===== src/rtl/clk_div_ctrl.sv =====
// clk_div_ctrl: programmable clock divider with a handshaked configuration port.
// It produces a tick pulse at the end of each period and a divided square wave.
// The IDLE/RUN/PENDING FSM lets the divisor change mid-run without truncating
// the current period.
//
// Ports:
//   clk, reset          system clock, asynchronous active-high reset
//   cfg_valid/cfg_ready configuration handshake (cfg_ready is combinational)
//   cfg_div, cfg_oneshot requested divisor and mode (1 = single period)
//   start, stop         begin counting from IDLE / abort counting
//   tick                one-cycle pulse at each period end (registered)
//   clk_out             divided square wave, high for the first floor(div/2) counts
//   busy                high in RUN or PENDING (combinational)
//   done                one-cycle pulse when a one-shot period completes
//   cfg_err             one-cycle pulse after an accepted divisor below MIN_DIV
module clk_div_ctrl #(
  parameter int unsigned WIDTH       = 32,
  parameter int unsigned DEFAULT_DIV = 100_000_000,
  parameter int unsigned MIN_DIV     = 2
) (
  input  logic             clk,
  input  logic             reset,
  input  logic             cfg_valid,
  output logic             cfg_ready,
  input  logic [WIDTH-1:0] cfg_div,
  input  logic             cfg_oneshot,
  input  logic             start,
  input  logic             stop,
  output logic             tick,
  output logic             clk_out,
  output logic             busy,
  output logic             done,
  output logic             cfg_err
);

  localparam logic [1:0] IDLE    = 2'd0;
  localparam logic [1:0] RUN     = 2'd1;
  localparam logic [1:0] PENDING = 2'd2;

  localparam logic [WIDTH-1:0] DIV_RST = WIDTH'(DEFAULT_DIV);
  localparam logic [WIDTH-1:0] DIV_MIN = WIDTH'(MIN_DIV);

  logic [1:0]       state, state_nxt;
  logic [WIDTH-1:0] cnt, cnt_nxt;
  logic [WIDTH-1:0] div_active, div_nxt;
  logic [WIDTH-1:0] div_pend, div_pend_nxt;
  logic             oneshot_active, oneshot_nxt;
  logic             oneshot_pend, oneshot_pend_nxt;
  logic             tick_nxt, clk_out_nxt, done_nxt, cfg_err_nxt;

  logic             cfg_fire, cfg_take, wrap;
  logic [WIDTH-1:0] cnt_inc;

  // Handshake and status decode
  assign cfg_ready = (state != PENDING);
  assign busy      = (state != IDLE);
  assign cfg_fire  = cfg_valid & cfg_ready;
  assign cfg_take  = cfg_fire & (cfg_div >= DIV_MIN);
  assign wrap      = (cnt >= (div_active - WIDTH'(1)));
  assign cnt_inc   = cnt + WIDTH'(1);

  // Next-state, counter, configuration and output decode
  always_comb begin
    state_nxt        = state;
    cnt_nxt          = cnt;
    div_nxt          = div_active;
    oneshot_nxt      = oneshot_active;
    div_pend_nxt     = div_pend;
    oneshot_pend_nxt = oneshot_pend;
    tick_nxt         = 1'b0;
    done_nxt         = 1'b0;
    cfg_err_nxt      = cfg_fire & ~cfg_take;
    clk_out_nxt      = 1'b0;

    case (state)
      IDLE: begin
        // Loading before the start check lets cfg+start run with the new divisor
        if (cfg_take) begin
          div_nxt     = cfg_div;
          oneshot_nxt = cfg_oneshot;
        end
        if (start && !stop) begin
          state_nxt = RUN;
          cnt_nxt   = '0;
        end
      end

      RUN: begin
        if (stop || (wrap && oneshot_active)) begin
          // Run ends here: a config arriving on this edge becomes active directly
          state_nxt = IDLE;
          cnt_nxt   = '0;
          if (cfg_take) begin
            div_nxt     = cfg_div;
            oneshot_nxt = cfg_oneshot;
          end
          if (!stop) begin
            tick_nxt = 1'b1;
            done_nxt = 1'b1;
          end
        end else begin
          cnt_nxt  = wrap ? '0 : cnt_inc;
          tick_nxt = wrap;
          // New divisor waits for the end of the period that follows this edge
          if (cfg_take) begin
            div_pend_nxt     = cfg_div;
            oneshot_pend_nxt = cfg_oneshot;
            state_nxt        = PENDING;
          end
        end
      end

      PENDING: begin
        if (stop) begin
          state_nxt   = IDLE;
          cnt_nxt     = '0;
          div_nxt     = div_pend;
          oneshot_nxt = oneshot_pend;
        end else if (wrap) begin
          tick_nxt    = 1'b1;
          cnt_nxt     = '0;
          div_nxt     = div_pend;
          oneshot_nxt = oneshot_pend;
          // A one-shot period still completes under its own mode
          if (oneshot_active) begin
            done_nxt  = 1'b1;
            state_nxt = IDLE;
          end else begin
            state_nxt = RUN;
          end
        end else begin
          cnt_nxt = cnt_inc;
        end
      end

      default: begin
        state_nxt = IDLE;
        cnt_nxt   = '0;
      end
    endcase

    // Square wave follows the count and divisor that hold after this edge
    if (state_nxt != IDLE) begin
      clk_out_nxt = (cnt_nxt < (div_nxt >> 1));
    end
  end

  // State and output registers
  always_ff @(posedge clk or posedge reset) begin
    if (reset) begin
      state          <= IDLE;
      cnt            <= '0;
      div_active     <= DIV_RST;
      oneshot_active <= 1'b0;
      div_pend       <= '0;
      oneshot_pend   <= 1'b0;
      tick           <= 1'b0;
      clk_out        <= 1'b0;
      done           <= 1'b0;
      cfg_err        <= 1'b0;
    end else begin
      state          <= state_nxt;
      cnt            <= cnt_nxt;
      div_active     <= div_nxt;
      oneshot_active <= oneshot_nxt;
      div_pend       <= div_pend_nxt;
      oneshot_pend   <= oneshot_pend_nxt;
      tick           <= tick_nxt;
      clk_out        <= clk_out_nxt;
      done           <= done_nxt;
      cfg_err        <= cfg_err_nxt;
    end
  end

endmodule


===== config.mk =====
export PLATFORM = ihp-sg13g2
export DESIGN_NAME = clk_div_ctrl
export DESIGN_NICKNAME = d
export VERILOG_FILES = /design/src/rtl/clk_div_ctrl.sv
export SDC_FILE = /design/constraint.sdc
export NUM_CORES = 1
export LEC_CHECK = 0
export BUFFER_PORTS_ARGS = -buffer_cell sg13g2_buf_2
export CELL_PAD_IN_SITES_DETAIL_PLACEMENT = 2
export CELL_PAD_IN_SITES_GLOBAL_PLACEMENT = 2
export CORE_ASPECT_RATIO = 1.4
export CORE_MARGIN = 35
export CORE_UTILIZATION = 38
export DETAILED_ROUTE_END_ITERATION = 7
export HOLD_SLACK_MARGIN = 0.05
export PLACE_DENSITY_LB_ADDON = 0.1
export SYNTH_ARGS = -nofsm -noshare
export SYNTH_HDL_FRONTEND = slang
export SYNTH_SLANG_ARGS = --single-unit

===== constraint.sdc =====
create_clock -name clk -period 3.85 [get_ports clk]
set_input_delay 0.1925 -clock clk [delete_from_list [all_inputs] [get_ports clk]]
set_output_delay 0.1925 -clock clk [all_outputs]
set_load 0.01 [all_outputs]

==> run_results.csv, run 1 <==
group,metric,value,unit
die,dieArea,0.0687,mm^2
final_layout,syn_to_final_growth,14.8,%
clock_network,clockRootBuffer,"buf_8",
placed_design,gp_congestion,0.494,
outcome,outcome,"finished with violations",
timing,setup_viol,1,
clock_network,htree_levels,4,
die,coreArea,0.0361,mm^2
job,maxCapViolCount,0,
timing,worst_pin_slew,0.430,ns
synth,yosys_warnings,1,
final_layout,design_area,0.0160,mm^2
synth,synth_area,0.0139,mm^2
setup_path,start_kind,"register",
clock_network,clk_latency,0.31,ns
synth,synthesis.nets,1029,
global_route,grt_pass1_wl,61100,um
timing,rsz0062_at_grt,"true",
setup_path,r2r-start,"div_active[0]$_DFFE_PP0P_",
power_and_ir_drop,peakVddDrop,3.77,mV
route,wl_per_cell,37.8,um
synth,syn_inst,991,
final_layout,fin_nets,1164,
synth,ys_types,33,
placed_design,preCtsSetupSlack,-0.315,ns
setup_path,cp-end-kind,"register",
placed_design,io_buffers,43,
setup_path,r2r_setup_slack,-0.01,ns
timing,worst_hold_slack,0.0997,ns
route,ant_nets,0,
clock_network,clkSlewWorstSetupHoldPaths,0.03,ns
power_and_ir_drop,finalPower,5.54,mW
final_layout,nFillCells,2434,
min_path,min_from,"cfg_oneshot",
setup_path,path_max_fanout,8,
setup_path,r2r-end,"clk_out$_DFF_PP0_",
die,die_height,297,um
die,io_pins,44,
setup_path,cp_slowest_cell,"or4_1",
placed_design,place_area,0.0143,mm^2
setup_path,max_stage_delay,0.32,ns
timing,drv_fanout,1,
min_path,whs_path_depth,2,
timing,fin_crit,3.86,ns
global_route,antenna_found_initial,0,
global_route,grt_max_degree,17,
setup_path,crit_type,"register to register",
timing,finalHoldViolCount,0,
synth,ys_seq_elements,104,
route,vias,8097,
timing,drv_slew,0,
clock_network,cts_made_buffers,17,
clock_network,cts_tree,"built",
global_route,grt_pass1_vias,7913,
outcome,violations,"max-fanout violations, negative setup slack",
route,drt-initial-drc-count,655,
die,start_util,38.6,%
timing,fin_skew,0.00671,ns
power_and_ir_drop,p_per_area,346,mW/mm^2
route,vias_per_cell,7.15,
synth,syn_area_per_cell,14.1,um^2
die,die_w,232,um
clock_network,cts.sinks,104,
global_route,grtUsageTotal,7.76,%
setup_path,cp_data_required_time,4.04,ns
timing,max_slew_margin,82.8,%
synth,synth_top_flop_cell,"dfrbpq_1",
route,wirelength,42800,um
timing,period_share,100,%
final_layout,drive_gt1_share,13.6,%
setup_path,reg2regPathDepth,24,
setup_path,crit_top_cell,"a221oi_1",
setup_path,crit_chain,"or4_1 > nor4_2 > a21oi_2 > a221oi_1 > buf_1 > a22oi_1 > a21o_1 > a21oi_1 > a221oi_1 > buf_2 > a221oi_1 > buf_2 > nand3_1 > buf_2 > buf_8 > buf_8 > buf_8 > a221oi_1 > nor2_2 > nor4_2 > nand4_1 > or4_1 > nor3_2 > nor4_2",
setup_path,cp_data_arrival_time,4.05,ns
timing,setup_ws,-0.0113,ns
min_path,whs_endpoint,"oneshot_pend$_DFFE_PP0P_",
die,rows,59,
timing,fmax,259,MHz
clock_network,cts_buffer_depth,2,
final_layout,diodes,0,
die,tap_cells,0,
min_path,hold_class,"input pin to register",
power_and_ir_drop,leakagePower,1310,nW
global_route,grt.overflow.total,0,
synth,ys_seq_area_share,36.6,%
placed_design,dp_hpwl,33500,um
route,drc,0,
route,drtPass1Iterations,5,
==> worst max-delay path, delay by kind of cell (launching register included) <==
| kind | cells | cell delay (ns) |
|---|---|---|
| AO/OA/AOI/OAI | 8 | 1.30 |
| buffers and inverters | 7 | 0.79 |
| flip-flops | 1 | 0.20 |
| AND/OR/NAND/NOR | 9 | 1.46 |
==> flip-flops by register name, indices dropped and copies added, names as in the netlist <==
signal	cells
done	1
state	2
tick	1
clk_out	1
oneshot_pend	1
div_pend	32
oneshot_active	1
div_active	32
cfg_err	1
cnt	32
==> where the power goes <==
part	internal (mW)	switching [mW]
Combinational	0.991	1.34
Sequential	1.97	0.240
Clock	0.630	0.360
==> through the flow <==
stage                     TNS [ns]  cells  utilization, %
after floorplan                  0    991               -
final                      -0.0113   1132            44.3
after global routing        -0.222   1132            44.3
after global placement      -0.275   1040            39.6
after CTS                        0   1071            42.1
after detailed placement    -0.315   1040            39.6
==> placed cells by master (no fill, tap or decap), types with 17 or more instances in the layout <==
cell / count
buf_1: 130
dfrbpq_1: 99
o21ai_1: 91
inv_1: 76
buf_2: 72
nand2_1: 70
nor2_1: 52
and2_1: 47
mux2_1: 44
a21oi_1: 39
a221oi_1: 38
a22oi_1: 33
nor3_1: 32
nand3_1: 28
a21o_1: 27
nand4_1: 26
nand2b_1: 22
nor4_1: 22
or2_1: 18
xnor2_1: 18
buf_16: 17
==> metal layers <==
metal   routed length [um]  GRT usage [%]  vias to the layer above
Metal1                   -              -                     3853
Metal2               25300           21.8                     3987
Metal3               15500           10.0                      257
Metal4                2040          0.475                        0
Metal5                   0              0                        -
==> worst max-delay path by stage <==
stage	end	startpoint	slack (ns)	cells after the start
finish	clk_out$_DFF_PP0_	div_active[0]$_DFFE_PP0P_	-0.01	24
floorplan	clk_out$_DFF_PP0_	div_active[0]$_DFFE_PP0P_	0.69	22
global placement	clk_out$_DFF_PP0_	div_active[0]$_DFFE_PP0P_	-0.27	21
detailed placement	clk_out$_DFF_PP0_	div_active[18]$_DFF_PP1_	-0.32	21
global route	clk_out$_DFF_PP0_	div_active[18]$_DFF_PP1_	-0.22	31
CTS	clk_out$_DFF_PP0_	div_active[18]$_DFF_PP1_	0.001	23
==> synth_stat cells, types with 5 or more instances <==
master	count	area share (%)
and3_1	7	0.64
or2_1	18	1.2
a21o_1	28	2.6
a21oi_1	47	3.1
or4_1	10	1.0
nor4_2	6	0.94
nor2b_1	18	1.2
buf_1	79	4.1
nor4_1	27	2.1
dfrbpq_1	104	37
nor2_1	54	2.8
or3_1	9	0.82
nor3_1	39	2.5
mux2_1	44	5.7
and4_1	7	0.73
nand4_1	26	2.0
nand2b_1	22	1.4
buf_4	10	1.0
a221oi_1	38	4.0
and2_1	49	3.2
nand2_1	71	3.7
xnor2_1	18	1.9
nand3_1	28	1.8
buf_2	14	0.91
xor2_1	10	1.0
a22oi_1	33	2.6
o21ai_1	91	5.9
nand3b_1	6	0.55
inv_1	68	2.7
nor3_2	5	0.59
==> timing repair <==
item,4_1_cts,5_1_grt
endpoints found under the setup margin,1,1
gates resized for setup,13,66
hold buffers,1,0
hold endpoints to repair,1,0
setup buffers,5,61
pin swaps,10,56
==> logic make-up after synthesis <==
group / Yosys count / synth area share (%)
AND/OR/NAND/NOR: 403 / 27.4
AO/OA/AOI/OAI: 238 / 18.2
buffers and inverters: 174 / 9.24
flip-flops: 104 / 36.6
multiplexers: 44 / 5.73
XOR/XNOR: 28 / 2.92
==> cell type report <==
class	instances	area (um^2)	area share, %
Clock inverter	8	43.5	0.272
Sequential cell	104	5100	31.9
Clock buffer	17	749	4.69
Inverter	68	370	2.31
Multi-Input combinational cell	713	7720	48.3
Timing Repair Buffer	222	2000	12.5
Power figures use the tool's default switching activity.
==> inputs of run 2 (changes only) <==
- CORE_MARGIN: 35 -> 17
==> run 2 against run 1 <==
  * The run ends with max-fanout violations unresolved
  * Core utilization decreased by 0.90 points
  * Worst hold slack got worse by 0.0080 ns
  * Register-to-register slack improved by 0.09 ns
  * Critical path type unchanged
  * Largest power group is now sequential cells
==> run_results.csv, run 2 (synthesis results as in run 1) <==
group,metric,value,unit
outcome,outcome,"finished with violations",
outcome,violations,"max-fanout violations",
route,drtPass1Iterations,4,
placed_design,io_buffers,43,
clock_network,cts_made_buffers,17,
placed_design,dp_hpwl,32900,um
final_layout,final_cell_mix,"118 x buf_1, 99 x dfrbpq_1, 91 x o21ai_1",
setup_path,start_kind,"register",
die,rows,59,
clock_network,cts_buffer_depth,2,
setup_path,r2r_setup_slack,0.08,ns
final_layout,fin_nets,1138,
timing,setup_viol,0,
clock_network,htree_levels,4,
route,drt-initial-drc-count,479,
clock_network,clk_latency,0.31,ns
clock_network,cts_tree,"built",
die,start_util,38.7,%
global_route,grt.overflow.total,0,
timing,drv_fanout,1,
setup_path,cp-end-kind,"register",
setup_path,crit_chain,"nor3_2 > buf_2 > and4_1 > nand3_1 > a221oi_1 > buf_2 > nand4_1 > a21o_1 > a21oi_2 > a221oi_1 > buf_2 > a221oi_1 > nand3_1 > buf_4 > buf_1 > a221oi_1 > inv_1 > a221oi_1 > nand4_1 > buf_2 > or4_1 > nor3_2 > nor4_1",
final_layout,drive_gt1_share,11.5,%
die,die_height,261,um
job,maxCapViolCount,0,
setup_path,cp_slowest_cell,"a221oi_1",
final_layout,nFillCells,2436,
final_layout,syn_to_final_growth,12.1,%
route,wl_per_cell,37.1,um
placed_design,gp_congestion,0.482,
power_and_ir_drop,leakagePower,1320,nW
placed_design,preCtsSetupSlack,-0.221,ns
power_and_ir_drop,peakVddDrop,25.9,mV
final_layout,layout_commonest_cell,"buf_1",
timing,worst_hold_slack,0.0917,ns
power_and_ir_drop,p_per_area,346,mW/mm^2
timing,finalHoldViolCount,0,
die,tap_cells,0,
route,ant_nets,0,
setup_path,critPathLaunch,"div_active[6]$_DFF_PP0_",
timing,fmax,265,MHz
final_layout,diodes,0,
route,vias_per_cell,7.11,
setup_path,r2r-end,"clk_out$_DFF_PP0_",
die,dieArea,0.0510,mm^2
final_layout,top_regs,"cnt: 32 flops, div_active: 32 flops, div_pend: 32 flops",
timing,fin_crit,3.77,ns
die,io_pins,44,
die,coreArea,0.0360,mm^2
timing,worst_pin_slew,0.594,ns
die,die_w,196,um
timing,max_slew_margin,76.3,%
setup_path,cp_data_arrival_time,3.96,ns
setup_path,crit_type,"register to register",
clock_network,clkSlewWorstSetupHoldPaths,0.03,ns
global_route,grtUsageTotal,10.5,%
global_route,grt_pass1_wl,60800,um
route,vias,7861,
clock_network,cts.sinks,104,
route,wirelength,41000,um
setup_path,cp-endpoint,"clk_out$_DFF_PP0_",
timing,fin_setup_tns,0,ns
timing,setup_ws,0.0782,ns
min_path,hold_class,"input pin to register",
timing,drv_slew,0,
setup_path,crit_top_cell,"a221oi_1",
setup_path,path_max_fanout,6,
final_layout,design_area,0.0156,mm^2
global_route,grt_max_degree,17,
timing,fin_skew,0.0105,ns
global_route,grt_pass1_vias,8062,
timing,period_share,98.0,%
setup_path,cp_data_required_time,4.04,ns
route,drc,0,
setup_path,r2r-start,"div_active[6]$_DFF_PP0_",
clock_network,clockRootBuffer,"buf_8",
setup_path,max_stage_delay,0.22,ns
setup_path,reg2regPathDepth,23,
placed_design,place_area,0.0143,mm^2
global_route,antenna_found_initial,0,
==> run 2: timing repair <==
item,4_1_cts,5_1_grt
endpoints found under the setup margin,1,1
endpoints found under the hold margin,1,0
setup buffers,9,37
hold buffers,1,0
pin swaps,10,32
resized for setup,5,42
==> run 2: report_power, final <==
group / switching, mW / total, mW / internal, mW
combinational: 1.30 / 2.20 / 0.907
sequential: 0.243 / 2.21 / 1.97
clock: 0.350 / 0.980 / 0.629
total: 1.89 / 5.40 / 3.51
==> run 2: layer usage <==
layer	GRT usage, %	share of wire, %	wire length, um	up-vias
Metal5	0	0.11	44	-
Metal4	0.578	4.1	1680	3
Metal3	13.9	37	15300	191
Metal2	29.3	58	24000	3860
Metal1	-	-	-	3807
==> run 2: cell type report <==
class / instances / area (um^2) / share of cell area [%]
Clock buffer: 17 / 749 / 4.80
Sequential cell: 104 / 5100 / 32.7
Clock inverter: 8 / 43.5 / 0.279
Inverter: 68 / 370 / 2.37
Multi-Input combinational cell: 713 / 7630 / 48.9
Timing Repair Buffer: 196 / 1720 / 11.0
==> run 2: worst max-delay path, delay by kind of cell (launching register included) <==
kind	cells	cell delay [ns]
flops	1	0.20
buf+inv	7	0.90
compound gates	7	1.15
simple gates	9	1.40
==> run 2: how the worst min path moves through the flow <==
stage	start	end	slack [ns]	cells past startpoint
2_1_floorplan	div_pend[26]$_DFFE_PP0P_	div_pend[26]$_DFFE_PP0P_	0.26	2
3_3_place_gp	div_pend[26]$_DFFE_PP0P_	div_pend[26]$_DFFE_PP0P_	0.28	2
3_5_place_dp	div_pend[26]$_DFFE_PP0P_	div_pend[26]$_DFFE_PP0P_	0.30	2
4_1_cts	cfg_div[0]	div_pend[0]$_DFFE_PP0P_	0.06	2
5_1_grt	cfg_div[0]	div_pend[0]$_DFFE_PP0P_	0.05	2
6_report	cfg_oneshot	oneshot_pend$_DFFE_PP0P_	0.09	2
==> run 2: through the flow <==
stage | power, mW | cells | utilization, %
after floorplan | 3.57 | 991 | -
after global placement | 4.13 | 1036 | 39.6
after detailed placement | 4.22 | 1036 | 39.6
after CTS | 5.25 | 1071 | 42.2
after global routing | 5.69 | 1106 | 43.4
final | 5.40 | 1106 | 43.4
